--- src/rtl/alu_pkg.sv ---
// Shared ALU control codes, ALUop encodings and multiply/divide sequencer state.
// The sequencer is only built when RV_MULDIV_EN is defined.
package alu_pkg;

    localparam logic [3:0] ALU_AND  = 4'b0000;
    localparam logic [3:0] ALU_OR   = 4'b0001;
    localparam logic [3:0] ALU_ADD  = 4'b0010;
    localparam logic [3:0] ALU_XOR  = 4'b0011;
    localparam logic [3:0] ALU_SLL  = 4'b0100;
    localparam logic [3:0] ALU_SRL  = 4'b0101;
    localparam logic [3:0] ALU_SUB  = 4'b0110;
    localparam logic [3:0] ALU_SRA  = 4'b0111;
    localparam logic [3:0] ALU_SLT  = 4'b1000;
    localparam logic [3:0] ALU_SLTU = 4'b1001;

    localparam logic [1:0] ALUOP_MEM    = 2'b00;
    localparam logic [1:0] ALUOP_BRANCH = 2'b01;
    localparam logic [1:0] ALUOP_RTYPE  = 2'b10;
    localparam logic [1:0] ALUOP_ITYPE  = 2'b11;

    localparam logic [6:0] FUNCT7_BASE   = 7'b0000000;
    localparam logic [6:0] FUNCT7_ALT    = 7'b0100000;
    localparam logic [6:0] FUNCT7_MULDIV = 7'b0000001;

    typedef enum logic [1:0] {
        IDLE = 2'b00,
        MUL  = 2'b01,
        DIV  = 2'b10,
        DONE = 2'b11
    } md_state_t;

    // Base (funct7[5] = 0) operation for a register or immediate ALU funct3.
    function automatic logic [3:0] base_op(input logic [2:0] f3);
        case (f3)
            3'b000:  base_op = ALU_ADD;
            3'b001:  base_op = ALU_SLL;
            3'b010:  base_op = ALU_SLT;
            3'b011:  base_op = ALU_SLTU;
            3'b100:  base_op = ALU_XOR;
            3'b101:  base_op = ALU_SRL;
            3'b110:  base_op = ALU_OR;
            default: base_op = ALU_AND;
        endcase
    endfunction

endpackage

--- src/rtl/muldiv_seq.sv ---
// Iterative RV32M sequencer: radix-2 shift-add multiply and restoring divide
// on operand magnitudes, with the sign fix applied as the result is registered.
module muldiv_seq
    import alu_pkg::*;
#(
    parameter int XLEN = 32
) (
    input  logic            clk,
    input  logic            rst_n,
    input  logic            start,
    input  logic            flush,
    input  logic [2:0]      funct3,
    input  logic [XLEN-1:0] op_a,
    input  logic [XLEN-1:0] op_b,
    output md_state_t       state,
    output logic            md_done,
    output logic [XLEN-1:0] md_result
);

    localparam int CW = $clog2(XLEN);
    localparam logic [CW-1:0]   LAST    = CW'(XLEN - 1);
    localparam logic [XLEN-1:0] MIN_NEG = {1'b1, {(XLEN-1){1'b0}}};

    logic [CW-1:0]     cnt;
    logic [2*XLEN-1:0] acc;
    logic [XLEN-1:0]   opnd;
    logic              neg_res;
    logic              want_hi;
    logic              want_rem;

    logic            is_div, a_signed, b_signed, neg_a, neg_b, div_zero, div_ovf;
    logic [XLEN-1:0] mag_a, mag_b, special_res;

    always_comb begin
        is_div      = funct3[2];
        a_signed    = is_div ? ~funct3[0] : (funct3[1:0] != 2'b11);
        b_signed    = is_div ? ~funct3[0] : ~funct3[1];
        neg_a       = a_signed & op_a[XLEN-1];
        neg_b       = b_signed & op_b[XLEN-1];
        mag_a       = neg_a ? -op_a : op_a;
        mag_b       = neg_b ? -op_b : op_b;
        div_zero    = is_div & (op_b == '0);
        div_ovf     = is_div & ~funct3[0] & (op_a == MIN_NEG) & (op_b == '1);
        special_res = div_zero ? (funct3[1] ? op_a : '1) : (funct3[1] ? '0 : op_a);
    end

    // acc holds {partial product, multiplier} for MUL and {remainder, quotient} for DIV.
    logic [XLEN:0]     mul_sum, div_trial;
    logic [2*XLEN-1:0] acc_next, prod_fix;
    logic [XLEN-1:0]   quo, rem, iter_res;

    always_comb begin
        mul_sum   = {1'b0, acc[2*XLEN-1:XLEN]} + (acc[0] ? {1'b0, opnd} : '0);
        div_trial = {acc[2*XLEN-1:XLEN], acc[XLEN-1]} - {1'b0, opnd};
        if (state == DIV) begin
            acc_next = div_trial[XLEN] ? {acc[2*XLEN-2:0], 1'b0}
                                       : {div_trial[XLEN-1:0], acc[XLEN-2:0], 1'b1};
        end else begin
            acc_next = {mul_sum, acc[XLEN-1:1]};
        end
        prod_fix = neg_res ? -acc_next : acc_next;
        quo      = acc_next[XLEN-1:0];
        rem      = acc_next[2*XLEN-1:XLEN];
        if (state == DIV) begin
            iter_res = want_rem ? (neg_res ? -rem : rem) : (neg_res ? -quo : quo);
        end else begin
            iter_res = want_hi ? prod_fix[2*XLEN-1:XLEN] : prod_fix[XLEN-1:0];
        end
    end

    always_ff @(posedge clk or negedge rst_n) begin
        if (!rst_n) begin
            state     <= IDLE;
            cnt       <= '0;
            acc       <= '0;
            opnd      <= '0;
            neg_res   <= 1'b0;
            want_hi   <= 1'b0;
            want_rem  <= 1'b0;
            md_done   <= 1'b0;
            md_result <= '0;
        end else begin
            md_done <= 1'b0;
            case (state)
                IDLE: begin
                    if (start && !flush) begin
                        cnt      <= '0;
                        neg_res  <= (is_div && funct3[1]) ? neg_a : (neg_a ^ neg_b);
                        want_hi  <= (funct3[1:0] != 2'b00);
                        want_rem <= funct3[1];
                        if (div_zero || div_ovf) begin
                            state     <= DONE;
                            md_done   <= 1'b1;
                            md_result <= special_res;
                        end else if (is_div) begin
                            state <= DIV;
                            acc   <= {{XLEN{1'b0}}, mag_a};
                            opnd  <= mag_b;
                        end else begin
                            state <= MUL;
                            acc   <= {{XLEN{1'b0}}, mag_b};
                            opnd  <= mag_a;
                        end
                    end
                end
                MUL, DIV: begin
                    if (flush) begin
                        state <= IDLE;
                    end else begin
                        acc <= acc_next;
                        cnt <= cnt + 1'b1;
                        if (cnt == LAST) begin
                            state     <= DONE;
                            md_done   <= 1'b1;
                            md_result <= iter_res;
                        end
                    end
                end
                default: state <= IDLE;
            endcase
        end
    end

endmodule

--- src/rtl/alu_ctrl_seq.sv ---
// Execute-stage ALU control decoder with an optional RV32M sequencer,
// enabled by defining RV_MULDIV_EN.
module alu_ctrl_seq
    import alu_pkg::*;
#(
    parameter int XLEN   = 32,
    parameter int CTRL_W = 4
) (
    input  logic              clk,
    input  logic              rst_n,
    input  logic              valid_in,
    input  logic              flush,
    input  logic [1:0]        ALUop,
    input  logic [2:0]        funct3,
    input  logic [6:0]        funct7,
    input  logic [XLEN-1:0]   op_a,
    input  logic [XLEN-1:0]   op_b,
    output logic [CTRL_W-1:0] ALUcontrol,
    output logic              illegal,
    output logic              md_sel,
    output logic              stall,
    output logic              md_done,
    output logic [XLEN-1:0]   md_result
);

    logic       is_md;
    logic       start;
    logic [3:0] ctl;
    logic       ill;

    // Handshake: the instruction is held in execute while stall is high; it
    // retires on the edge that ends the md_done cycle, and a new one may follow.
    assign is_md = (ALUop == ALUOP_RTYPE) && (funct7 == FUNCT7_MULDIV);
    assign start = valid_in & is_md;

    always_comb begin
        ctl = ALU_ADD;
        ill = 1'b0;
        case (ALUop)
            ALUOP_BRANCH: begin
                case (funct3)
                    3'b000, 3'b001: ctl = ALU_SUB;
                    3'b100, 3'b101: ctl = ALU_SLT;
                    3'b110, 3'b111: ctl = ALU_SLTU;
                    default:        ill = 1'b1;
                endcase
            end
            ALUOP_RTYPE: begin
                if (is_md) begin
`ifdef RV_MULDIV_EN
                    ctl = ALU_ADD;
`else
                    ill = 1'b1;
`endif
                end else if (funct7 == FUNCT7_BASE) begin
                    ctl = base_op(funct3);
                end else if (funct7 == FUNCT7_ALT && funct3 == 3'b000) begin
                    ctl = ALU_SUB;
                end else if (funct7 == FUNCT7_ALT && funct3 == 3'b101) begin
                    ctl = ALU_SRA;
                end else begin
                    ill = 1'b1;
                end
            end
            ALUOP_ITYPE: ctl = (funct3 == 3'b101 && funct7[5]) ? ALU_SRA : base_op(funct3);
            default:     ctl = ALU_ADD;
        endcase
    end

    assign ALUcontrol = CTRL_W'(ctl);
    assign illegal    = ill;

`ifdef RV_MULDIV_EN
    md_state_t md_state;

    muldiv_seq #(.XLEN(XLEN)) u_muldiv (
        .clk       (clk),
        .rst_n     (rst_n),
        .start     (start),
        .flush     (flush),
        .funct3    (funct3),
        .op_a      (op_a),
        .op_b      (op_b),
        .state     (md_state),
        .md_done   (md_done),
        .md_result (md_result)
    );

    assign md_sel = is_md;
    assign stall  = (md_state == IDLE && start && !flush) || (md_state == MUL) || (md_state == DIV);
`else
    logic unused_md;
    assign unused_md = ^{clk, rst_n, start, flush, op_a, op_b};

    assign md_sel    = 1'b0;
    assign stall     = 1'b0;
    assign md_done   = 1'b0;
    assign md_result = '0;
`endif

endmodule

--- config.mk ---
export PLATFORM = asap7
export DESIGN_NAME = alu_ctrl_seq
export DESIGN_NICKNAME = d
export VERILOG_FILES = /design/src/rtl/alu_pkg.sv /design/src/rtl/muldiv_seq.sv /design/src/rtl/alu_ctrl_seq.sv
export SDC_FILE = /design/constraint.sdc
export NUM_CORES = 1
export LEC_CHECK = 0
export ABC_CLOCK_PERIOD_IN_PS = 640
export BUFFER_PORTS_ARGS = -buffer_cell BUFx2_ASAP7_75t_R
export CAP_MARGIN = 20
export CORE_MARGIN = 1
export CORE_UTILIZATION = 25
export CORNER = TC
export DETAILED_ROUTE_END_ITERATION = 10
export PLACE_DENSITY = 0.83
export SLEW_MARGIN = 20
export SYNTH_ARGS = -nofsm -noshare
export SYNTH_HDL_FRONTEND = slang
export SYNTH_SLANG_ARGS = --single-unit
--- constraint.sdc ---
# times in ps, capacitances in fF
create_clock -name vclk -period 640
set_clock_uncertainty 20 [all_clocks]
set_input_delay 128 -clock vclk [all_inputs]
set_output_delay 128 -clock vclk [all_outputs]
set_load 5 [all_outputs]
### Yosys cells after proc, flatten, opt, wreduce, memory -nomap -nowiden

Index checks and enable logic that the tools add are counted.

* $mul: 0
* add/sub/neg operators: 0
* shift-type cells: 0
* order comparisons: 0
* eq/ne operators: 12
* divide/modulo/power cells: 0
* bitwise logic cells: 0
* reductions and logical operators: 10
* muxes and demuxes: 14

Operator list (number)
* $pmux 4 s7: 1
* $pmux 4 s3: 2
* $eq 3x3->1 const B: 4
* $mux 4: 3
* $eq 7x1->1 const B: 1
* $eq 7x6->1 const B: 1
* $logic_not 7->1: 1
* $eq 3x2->1 const B: 2
* $mux 3: 2
* $reduce_or 2->1: 3
* $reduce_or 6->1: 1
* $mux 1: 5
* $eq 2x2->1 const B: 2
* $logic_and 1x1->1: 4
* $eq 3x1->1 const B: 1
* $logic_not 3->1: 1
* $eq 2x1->1 const B: 1
* $pmux 1 s2: 1

* memories kept: 0
* bits in latches: 0
* output and inout bits: 40
* bits in writable memories: 0
* register bits: 0
* word-level logic and storage cells: 36
* ROM bits: 0
* bits of input ports: 80

### Longest topological paths before layout

Gate-level depths: netlist (run 1).

* depth in word-level cells: 7
* mapped depth: 5
* depth with buffers taken out: 4

### Worst setup path before layout (run 1)

No wires, ideal clock.

* path type: input -> output
* start: input port funct3[0]
* end: output port illegal
* data required time: 492.0 ps
* stages on the path: 5
* buffers on the path: 1
* slack: 229.1 ps
* arrival: 262.9 ps
* path through: BUFx6f -> XOR2x1 -> OA21x2 -> OR4x1 -> AO21x2

* longest elaborated chain between the ends: 7

RTL lines
* start, declared: RTL line alu_ctrl_seq.sv:14 `input logic [2:0] funct3,`
* $eq 3x3->1: RTL line alu_ctrl_seq.sv:41, alu_ctrl_seq.sv:59
* $logic_and 1x1->1: RTL line alu_ctrl_seq.sv:59 `end else if (funct7 == FUNCT7_ALT && funct3 == 3'b101) begin`
* $mux 1: RTL line alu_ctrl_seq.sv:59
* $mux 1: RTL line alu_ctrl_seq.sv:57 `end else if (funct7 == FUNCT7_ALT && funct3 == 3'b000) begin`
* $mux 1: RTL line alu_ctrl_seq.sv:55 `end else if (funct7 == FUNCT7_BASE) begin`
* $mux 1: RTL line alu_ctrl_seq.sv:49 `if (is_md) begin`
* $pmux 1 s2 *: RTL line alu_ctrl_seq.sv:39 `case (ALUop)`
* end, declared: RTL line alu_ctrl_seq.sv:19 `output logic illegal,`

Mark *: on every way between the ends. The rest lies on a longest branch, timed or not.

### Final worst setup path (run 1)

* start: input port funct3[2]
* end: output port illegal

Same word-level chain as after synthesis.

==> metrics.md, run 1 <==
| Metric | Value |
|---|---|
| CP required | 492 ps |
| Share of layout cells above drive strength 1 | 28.6% |
| Crit-path max FO | 11 |
| Seq cells | 0 |
| Number of global-route vias before repair | 540 |
| Peak VDD IR | 0.410 mV |
| Die Y | 7.15 um |
| Yosys warning count | 1 |
| Die area | 51.1 um2 |
| DRT iter0 DRCs | 18 |
| Crit path launch | funct3[2] |
| Clkbuf count | 0 |
| DRC Markers | 0 |
| Initial Utilization | 26.8% |
| N_diodes | 0 |
| Post-CTS Hold Buffers | 0 |
| Netlist cell types | 22 |
| Area of the mapped netlist | 6.62 um2 |
| Setup violators final | 0 |
| Core area | 24.7 um2 |
| IO Pins | 120 |
| Post-CTS sizing | 0 |
| Die width | 7.15 um |
| Final number of max-transition violations | 0 |
| Status | complete, no violations |
| Worst Setup EP | illegal |
| Post-synthesis sequential area ratio | 0% |
| Fmax achieved | 2.21 GHz |
| Total leakage power | 4.29 nW |
| Type of the most critical hold path | in2out |
| Sw frac | 75.9% |
| DR WL M3 | 45 um |
| DR WL/cell | 1.13 um |
| Comb pwr share | 100.0% |
| Internal power | 0.00000355 W |
| Area delta synth->final | 13.2% |
| Worst Path Arrival | 305 ps |
| Final instance area | 7.49 um2 |
| Crit path kind | in2out |
| Seq pwr share | 0% |
| Core Rows | 18 |
| IO Port Bufs | 17 |
| Max-cap violations | 0 |
| Placed Area | 7.49 um2 |
| # fillers | 161 |
| First-pass GRT wire length | 208 um |
| HPWL after DPL | 129 um |
| Psw | 0.0000112 W |
| Part of the cycle the worst path needs | 70.8% |
| Total track usage | 2.99% |
| CP Launch Type | primary input |
| WL M2 | 47 um |
| Final nets | 173 |
| Least-Margin Pin Slew | 46.8 ps |
| Pin count of the biggest net entering global routing | 12 |
| PD cells | 1970 mW/mm2 |
| M4 routed WL | 34 um |
| Grt total ovfl | 0 |
| Max transition margin | 85.4% |
| Vias | 561 |
| Final wirelength | 144 um |
| Reg area | 0 um2 |
| Clk network pwr share | 0% |
| Setup_tns | 0 ps |
| RSZ-0062 raised after global routing | false |
| First-pass iteration count of the detailed router | 2 |
| RD Place Congestion | 0.467 |
| CP endpoint kind | output port |
| Mapped Cells | 78 |
| Post-route ant nets | 0 |
| Drt via density | 4.42 |
| Avg Cell Area, Syn | 0.0849 um2 |
| Post-CTS setup buffer count | 0 |
| Max layer used | M5 |
| Min Clock Period, post-route | 453 ps |
| Final Hold Viols | 0 |
==> layout make-up <==
type                            instances  area, um2  area share [%]
Multi-Input combinational cell         33       3.41            45.5
Tie cell                               35       1.53            20.4
Timing Repair Buffer                   17       1.24            16.5
Tap cell                               36       1.05            14.0
Inverter                                6      0.262            3.50
==> synth_stat cells <==
master,n,area [um2]
BUFx2,35,2.55
INVx1,6,0.262
AND3x1,4,0.350
OR4x1,4,0.408
AND2x2,3,0.262
AO21x1,3,0.262
AOI21x1,3,0.350
OA21x2,3,0.306
OR3x1,3,0.262
OAI21x1,2,0.233
AND4x1,1,0.102
AO21x2,1,0.102
AOI211x1,1,0.175
BUFx3,1,0.0875
BUFx4f,1,0.117
BUFx6f,1,0.146
NAND2x1,1,0.0875
OA211x2,1,0.117
OR3x2,1,0.102
OR5x1,1,0.117
TIELOx1,1,0.0437
XOR2x1,1,0.175
==> power groups by stage <==
stage / sequential (W) / combinational (W) / clock [W]
after global placement: 0 / 0.0000146 / 0
final: 0 / 0.0000148 / 0
after global routing: 0 / 0.0000154 / 0
after CTS: 0 / 0.0000147 / 0
after floorplan: 0 / 0.0000161 / 0
after detailed placement: 0 / 0.0000146 / 0
==> cells by family (layout without fill, tap and decap cells) <==
family | Yosys count | in the layout | synth area share, %
buffers and inverters | 44 | 23 | 47.8
AND/OR/NAND/NOR | 18 | 18 | 25.6
AO/OA/AOI/OAI | 14 | 14 | 23.3
other | 1 | 35 | 0.661
XOR/XNOR | 1 | 1 | 2.64
==> worst min-delay path by stage <==
stage / start / endpoint / slack, ps / cells past startpoint
final: funct7[0] / ALUcontrol[2] / 306 / 4
after global routing: funct7[0] / ALUcontrol[2] / 309 / 4
after CTS: funct7[0] / ALUcontrol[2] / 306 / 4
after detailed placement: funct7[0] / ALUcontrol[2] / 306 / 4
after global placement: funct7[0] / ALUcontrol[2] / 307 / 4
after floorplan: ALUop[0] / ALUcontrol[1] / 273 / 2
==> stage by stage <==
stage | hold WS (ps) | setup slack (ps) | util [%] | power, W | cells
6_report | 306 | 187 | 30.4 | 0.0000148 | 127
5_1_grt | 309 | 180 | 30.4 | 0.0000154 | 127
4_1_cts | 306 | 187 | 30.4 | 0.0000147 | 127
3_5_place_dp | 306 | 187 | 30.4 | 0.0000146 | 127
3_3_place_gp | 307 | 188 | 30.4 | 0.0000146 | 127
2_1_floorplan | 273 | 229 | - | 0.0000161 | 112
==> placed cells by master (no fill, tap or decap) <==
cell type  instances
TIELOx1           35
AND4x1             1
AOI211x1           1
OR3x2              1
AND2x2             3
OAI21x1            2
INVx1              6
AND3x1             4
BUFx2             17
XOR2x1             1
OR3x1              3
NAND2x1            1
OR4x1              4
OA21x2             3
OR5x1              1
OA211x2            1
AOI21x1            3
AO21x2             1
AO21x1             3
==> critical path, stage by stage <==
cell and delay (ps):
BUFx2 30, XOR2x1 32, OA21x2 26, OR4x1 37, AO21x2 24, BUFx2 27
==> per-layer routing <==
metal | track usage, % | vias to the layer above
M7 | 0 | -
M6 | 0 | 0
M5 | 1.78 | 0
M4 | 3.31 | 21
M3 | 3.77 | 56
M2 | 6.38 | 268
M1 | - | 216
Note: power is estimated with default switching activity, not from simulation.
==> run 2, diff against run 1 <==
--- a/config.mk
+++ b/config.mk
@@ -5,14 +5,15 @@
 export SDC_FILE = /design/constraint.sdc
 export NUM_CORES = 1
 export LEC_CHECK = 0
-export ABC_CLOCK_PERIOD_IN_PS = 640
+export ABC_AREA = 1
+export ABC_CLOCK_PERIOD_IN_PS = 373
 export BUFFER_PORTS_ARGS = -buffer_cell BUFx2_ASAP7_75t_R
 export CAP_MARGIN = 20
 export CORE_MARGIN = 1
 export CORE_UTILIZATION = 25
 export CORNER = TC
 export DETAILED_ROUTE_END_ITERATION = 10
-export PLACE_DENSITY = 0.83
+export PLACE_DENSITY = 0.8
 export SLEW_MARGIN = 20
 export SYNTH_ARGS = -nofsm -noshare
 export SYNTH_HDL_FRONTEND = slang
==> constraint.sdc (replaced) <==
# times in ps, capacitances in fF
create_clock -name vclk -period 373
set_clock_uncertainty 20 [all_clocks]
set_input_delay 74.6 -clock vclk [all_inputs]
set_output_delay 74.6 -clock vclk [all_outputs]
set_load 5 [all_outputs]
==> run 2 against run 1 <==
Against the previous run: count of clock-buffer cells in the layout stayed put; first-iteration DRC count is 17% higher; die area rose by 13%; highest routed layer unchanged; worst hold slack got worse by 110 ps; area after synthesis increased by 18%.
==> metrics.md, run 2 <==
| Metric | Value |
|---|---|
| Setup slack after layout | 47.1 ps (-140 ps) |
| First-pass GRT wire length | 225 um (+8.2%) |
| Reg area | 0 um2 (unchanged) |
| DRC Markers | 0 (unchanged) |
| First-pass iteration count of the detailed router | 2 (unchanged) |
| Most frequent cell after synthesis | BUFx2 |
| Vias | 561 (unchanged) |
| Part of the cycle the worst path needs | 87.4% |
| Clkbuf count | 0 (unchanged) |
| Netlist cell types | 19 (-14%) |
| IO Pins | 120 (unchanged) |
| Post-synth top area share | 32.7% (-5.8 points) |
| Seq cells | 0 (unchanged) |
| Status | complete, no violations |
| Share of layout cells above drive strength 1 | 29.1% (+0.55 points) |
| Crit path kind | in2out |
| Post-route ant nets | 0 (unchanged) |
| Peak VDD IR | 0.740 mV (+80%) |
| RSZ-0062 raised after global routing | false |
| Pin count of the biggest net entering global routing | 7 (-5) |
| Total leakage power | 5.19 nW (+21%) |
| Power, Total | 0.0000278 W (+88%) |
| Post-CTS setup buffer count | 0 (unchanged) |
| Largest family of logic cells by synthesized area | simple AND/OR/NAND/NOR gates |
| Post-synth top area cell | BUFx2 |
| Area of the mapped netlist | 7.80 um2 (+18%) |
| IO Port Bufs | 17 (unchanged) |
| CP endpoint kind | output port |
| Worst Path Arrival | 231 ps (-74 ps) |
| Type of the most critical hold path | in2out |
| M2 Track Usage GR | 4.64% (-1.7 points) |
| Number of global-route vias before repair | 620 (+15%) |
| Most frequent cells in the layout | 35 x TIELOx1, 17 x BUFx2, 10 x NAND2x1 |
| Max transition margin | 83.8% (-1.6 points) |
| Die Y | 7.59 um (+6.2%) |
| CP Launch Type | primary input |
| Simple-gate share of the synthesized area | 41.3% (+16 points) |
| Core Rows | 20 (+2) |
| Core area | 29.7 um2 (+21%) |
| Total track usage | 2.80% (-0.19 points) |
| Max-cap violations | 0 (unchanged) |
| Post-CTS Hold Buffers | 0 (unchanged) |
| GR Layer Usage M3 | 4.61% (+0.84 points) |
| Most common cell after layout, fill and taps aside | TIELOx1 |
| Avg Cell Area, Syn | 0.0897 um2 (+5.7%) |
| Final wirelength | 141 um (-2.1%) |
| Setup slack at placement | 46.7 ps (-140 ps) |
| Final hold slack | 195 ps (-111 ps) |
| CP required | 278 ps (-214 ps) |
| DR WL/cell | 0.986 um (-13%) |
| Setup violators final | 0 (unchanged) |
| PD cells | 3040 mW/mm2 (+54%) |
| Post-CTS sizing | 0 (unchanged) |
| Area delta synth->final | 17.2% |
| XOR/XNOR Fraction of Synth Area | 2.06% (-0.59 points) |
| Setup_tns | 0 ps (unchanged) |
| HPWL after DPL | 140 um (+8.8%) |
| Synth area leaders | BUFx2 33%, NAND2x1 11%, OAI21x1 9.0%, NOR2x1 7.9%, NOR3x1 4.1% |
| Fmax achieved | 3.07 GHz |
| Post-synth top cells | 35 x BUFx2, 10 x NAND2x1, 7 x NOR2x1, 6 x INVx1, 6 x OAI21x1 |
| DRT iter0 DRCs | 21 (+3) |
| Post-synthesis sequential area ratio | 0% (unchanged) |
| Drt via density | 3.92 (-11%) |
| Area share of fa/ha/maj cells after synthesis | 0% (unchanged) |
| Die area | 57.5 um2 (+13%) |
| Most Used Layer, Global Route | M2 |
| Crit-path max FO | 4 (-7) |
| Grt total ovfl | 0 (unchanged) |
| RD Place Congestion | 0.458 (-2.0%) |
| Mapped Cells | 87 (+12%) |
| Final Hold Viols | 0 (unchanged) |
| Least-Margin Pin Slew | 51.9 ps (+5.09 ps) |
| Min Clock Period, post-route | 326 ps |
| Final number of max-transition violations | 0 (unchanged) |
| Compound-Gate Fraction of Synth Area | 16.4% (-6.9 points) |
| Yosys warning count | 1 (unchanged) |
| N_diodes | 0 (unchanged) |
| Util after Layout | 30.7% (+0.36 points) |
| Die width | 7.59 um (+6.2%) |
| Final nets | 185 (+6.9%) |
| M4 GRT Util | 2.35% (-0.96 points) |
| Initial Utilization | 26.2% (-0.61 points) |
[run 2: cell count changes in the layout (fill, tap and decap cells not counted), moves of 4 or more]
cell / delta
AND3x1: -4
NAND2x1: +9
NOR2x1: +7
OAI21x1: +4
[run 2: power breakdown]
part	internal [W]	switching, W	leakage [nW]
clock network	0	0	0
logic	0.00000598	0.0000218	5.19
registers	0	0	0
total	0.00000598	0.0000218	5.19
[run 2: area by class of cell]
type | instances | area [um2]
Fill cell | 176 | 20.6
Inverter | 10 | 0.539
Tie cell | 35 | 1.53
Tap cell | 40 | 1.17
Multi-Input combinational cell | 41 | 4.67
Timing Repair Buffer | 17 | 1.24
[run 2: stage by stage]
| step | cells | area [um2] |
|---|---|---|
| 6_report | 143 | 9.14 |
| 3_5_place_dp | 143 | 9.14 |
| 5_1_grt | 143 | 9.14 |
| 4_1_cts | 143 | 9.14 |
| 3_3_place_gp | 143 | 9.14 |
| 2_1_floorplan | 121 | 9.29 |
[run 2: cell families after synthesis]
family                    count (synthesis)
buffers and inverters                    45
and+or+nand+nor                          29
AOI/OAI and AO/OA                        11
xor gates and xnor gates                  1
other                                     1
[run 2: worst paths after layout]
kind                  slack, ps  cells after the start       from       endpoint
worst min-delay path        195                      4   ALUop[0]  ALUcontrol[3]
worst max-delay path         47                      9  funct3[0]        illegal
[run 2: layer usage]
metal,wire [um],vias to the layer above
M4,25,28
M6,0,0
M3,54,54
M7,0,-
M2,36,246
M1,-,233
M5,24,0
[run 2: worst max-delay path, stage by stage]
cell and delay (ps):
BUFx2 22, INVx2 10, NOR2x1 12, NAND2x1 25
NAND2x1 15, AOI21x1 20, INVx2 10, OAI21x1 11
BUFx2 30
==> run 3, diff against run 2 <==
--- a/config.mk
+++ b/config.mk
@@ -9,7 +9,7 @@
 export ABC_CLOCK_PERIOD_IN_PS = 373
 export BUFFER_PORTS_ARGS = -buffer_cell BUFx2_ASAP7_75t_R
 export CAP_MARGIN = 20
-export CORE_MARGIN = 1
+export CORE_MARGIN = 1.5
 export CORE_UTILIZATION = 25
 export CORNER = TC
 export DETAILED_ROUTE_END_ITERATION = 10
==> run 3 against run 2 <==
Against the previous run: combinational power hardly changed; first-iteration DRC count decreased by 86%; final area stayed put; wire length increased by 16%; die area is 28% higher; maximum frequency decreased by 0.28%; sequential share of layout area did not move; non-clock buffer count did not move; global-route usage decreased by 0.18 points; via count is 0.18% lower; largest cell class unchanged; largest power group unchanged.
==> metrics.md, run 3 (synthesis gave the netlist of run 2 again) <==
| Metric | Value |
|---|---|
| Power, Total | 0.0000279 W (+0.47%) |
| Total track usage | 2.62% (-0.18 points) |
| Fmax achieved | 3.06 GHz (-0.28%) |
| Die area | 73.7 um2 (+28%) |
| Initial Utilization | 26.0% (-0.25 points) |
| PD cells | 3060 mW/mm2 (+0.47%) |
| RD Place Congestion | 0.467 (+2.1%) |
| Hold_sp | ALUop[0] |
| Core Rows | 20 (unchanged) |
| Crit path buffers/inverters | 4 (unchanged) |
| N_diodes | 0 (unchanged) |
| Total leakage power | 5.19 nW (unchanged) |
| Seq cells | 0 (unchanged) |
| Post-CTS setup buffer count | 0 (unchanged) |
| Pin count of the biggest net entering global routing | 7 (unchanged) |
| Core area | 30.0 um2 (+0.98%) |
| Final Hold Viols | 0 (unchanged) |
| Part of the cycle the worst path needs | 87.6% (+0.25 points) |
| Final instance area | 9.14 um2 (unchanged) |
| Final nets | 185 (unchanged) |
| First-pass iteration count of the detailed router | 2 (unchanged) |
| Final hold slack | 195 ps (-0.108 ps) |
| Clkbuf count | 0 (unchanged) |
| DRC Markers | 0 (unchanged) |
| Max transition margin | 83.7% (-0.10 points) |
| Area delta synth->final | 17.2% (unchanged) |
| Util after Layout | 30.4% (-0.30 points) |
| Post-CTS sizing | 0 (unchanged) |
| First-pass GRT wire length | 267 um (+19%) |
| IO Pins | 120 (unchanged) |
| Placed Area | 9.14 um2 (unchanged) |
| CP peak stage delay | 30 ps (about the same) |
| Least-Margin Pin Slew | 52.2 ps (+0.333 ps) |
| Crit path kind | in2out |
| CP delay by family, top | buffers and inverters |
| Crit-path max FO | 4 (unchanged) |
| Cell chain of the critical path | BUFx2 -> INVx2 -> NOR2x1 -> NAND2x1 -> NAND2x1 -> AOI21x1 -> INVx2 -> OAI21x1 -> BUFx2 |
| Die width | 8.59 um (+13%) |
| Most frequent cells in the layout | 35 x TIELOx1, 17 x BUFx2, 10 x NAND2x1 |
| # fillers | 185 (+5.1%) |
| Reg area | 0 um2 (unchanged) |
| Status | complete, no violations |
| Grt total ovfl | 0 (unchanged) |
| Share of layout cells above drive strength 1 | 29.1% (unchanged) |
| Post-CTS Hold Buffers | 0 (unchanged) |
| Final wirelength | 164 um (+16%) |
| CP Launch Type | primary input |
| Final number of max-transition violations | 0 (unchanged) |
| CP required | 278 ps (about the same) |
| DRT iter0 DRCs | 3 (-86%) |
| HPWL after DPL | 166 um (+19%) |
| DR WL/cell | 1.15 um (+16%) |
| Setup_tns | 0 ps (unchanged) |
| Min Clock Period, post-route | 327 ps (+0.926 ps) |
| Type of the most critical hold path | in2out |
| Most common cell after layout, fill and taps aside | TIELOx1 |
| Drt via density | 3.92 (-0.18%) |
| Post-route ant nets | 0 (unchanged) |
| CP endpoint kind | output port |
| Peak VDD IR | 0.698 mV (-5.8%) |
| Worst path slowest cell | BUFx2 |
| IO Port Bufs | 17 (unchanged) |
| Max-cap violations | 0 (unchanged) |
| Number of global-route vias before repair | 570 (-8.1%) |
| Hold path cells | 4 (unchanged) |
| Vias | 560 (-0.18%) |
| RSZ-0062 raised after global routing | false |
| Setup violators final | 0 (unchanged) |
| Min-Delay Endpoint | ALUcontrol[3] |
| Worst Path Arrival | 232 ps (about the same) |
| Die Y | 8.59 um (+13%) |
run 3: cell counts in the layout (fill, tap and decap cells not counted):
Identical to the previous run, type by type.
run 3: how the worst max path moves through the flow:
stage          startpoint      end  slack (ps)  cells past startpoint
3_3_place_gp    funct3[0]  illegal          47                      9
5_1_grt         funct7[2]  illegal          39                      8
3_5_place_dp    funct3[0]  illegal          45                      9
2_1_floorplan   funct7[6]  illegal          88                      6
6_report        funct3[0]  illegal          46                      9
4_1_cts         funct3[0]  illegal          45                      9
run 3: routing by layer:
metal | up-vias | wire length (um) | GRT usage, %
M5 | 0 | 28 | 2.31
M3 | 52 | 62 | 4.41
M4 | 29 | 26 | 2.11
M7 | - | 0 | 0
M1 | 233 | - | -
M2 | 246 | 47 | 4.33
M6 | 0 | 0 | 0
run 3: power breakdown:
part,internal [W],total [W],switching (W)
logic,0.00000598,0.0000279,0.0000220
clock network,0,0,0
registers,0,0,0
total,0.00000598,0.0000279,0.0000220
run 3: metrics by stage:
stage / std cells / setup slack (ps)
6_report: 143 / 46.1
5_1_grt: 143 / 38.6
4_1_cts: 143 / 44.8
3_5_place_dp: 143 / 44.8
3_3_place_gp: 143 / 46.6
2_1_floorplan: 121 / 88.2
run 3: layout make-up:
type               count  area (um2)  share of cell area (%)
multi-input cells     41        4.67                    51.0
inverters             10       0.539                    5.90
repair buffers        17        1.24                    13.6
well taps             40        1.17                    12.8
tie cells             35        1.53                    16.7
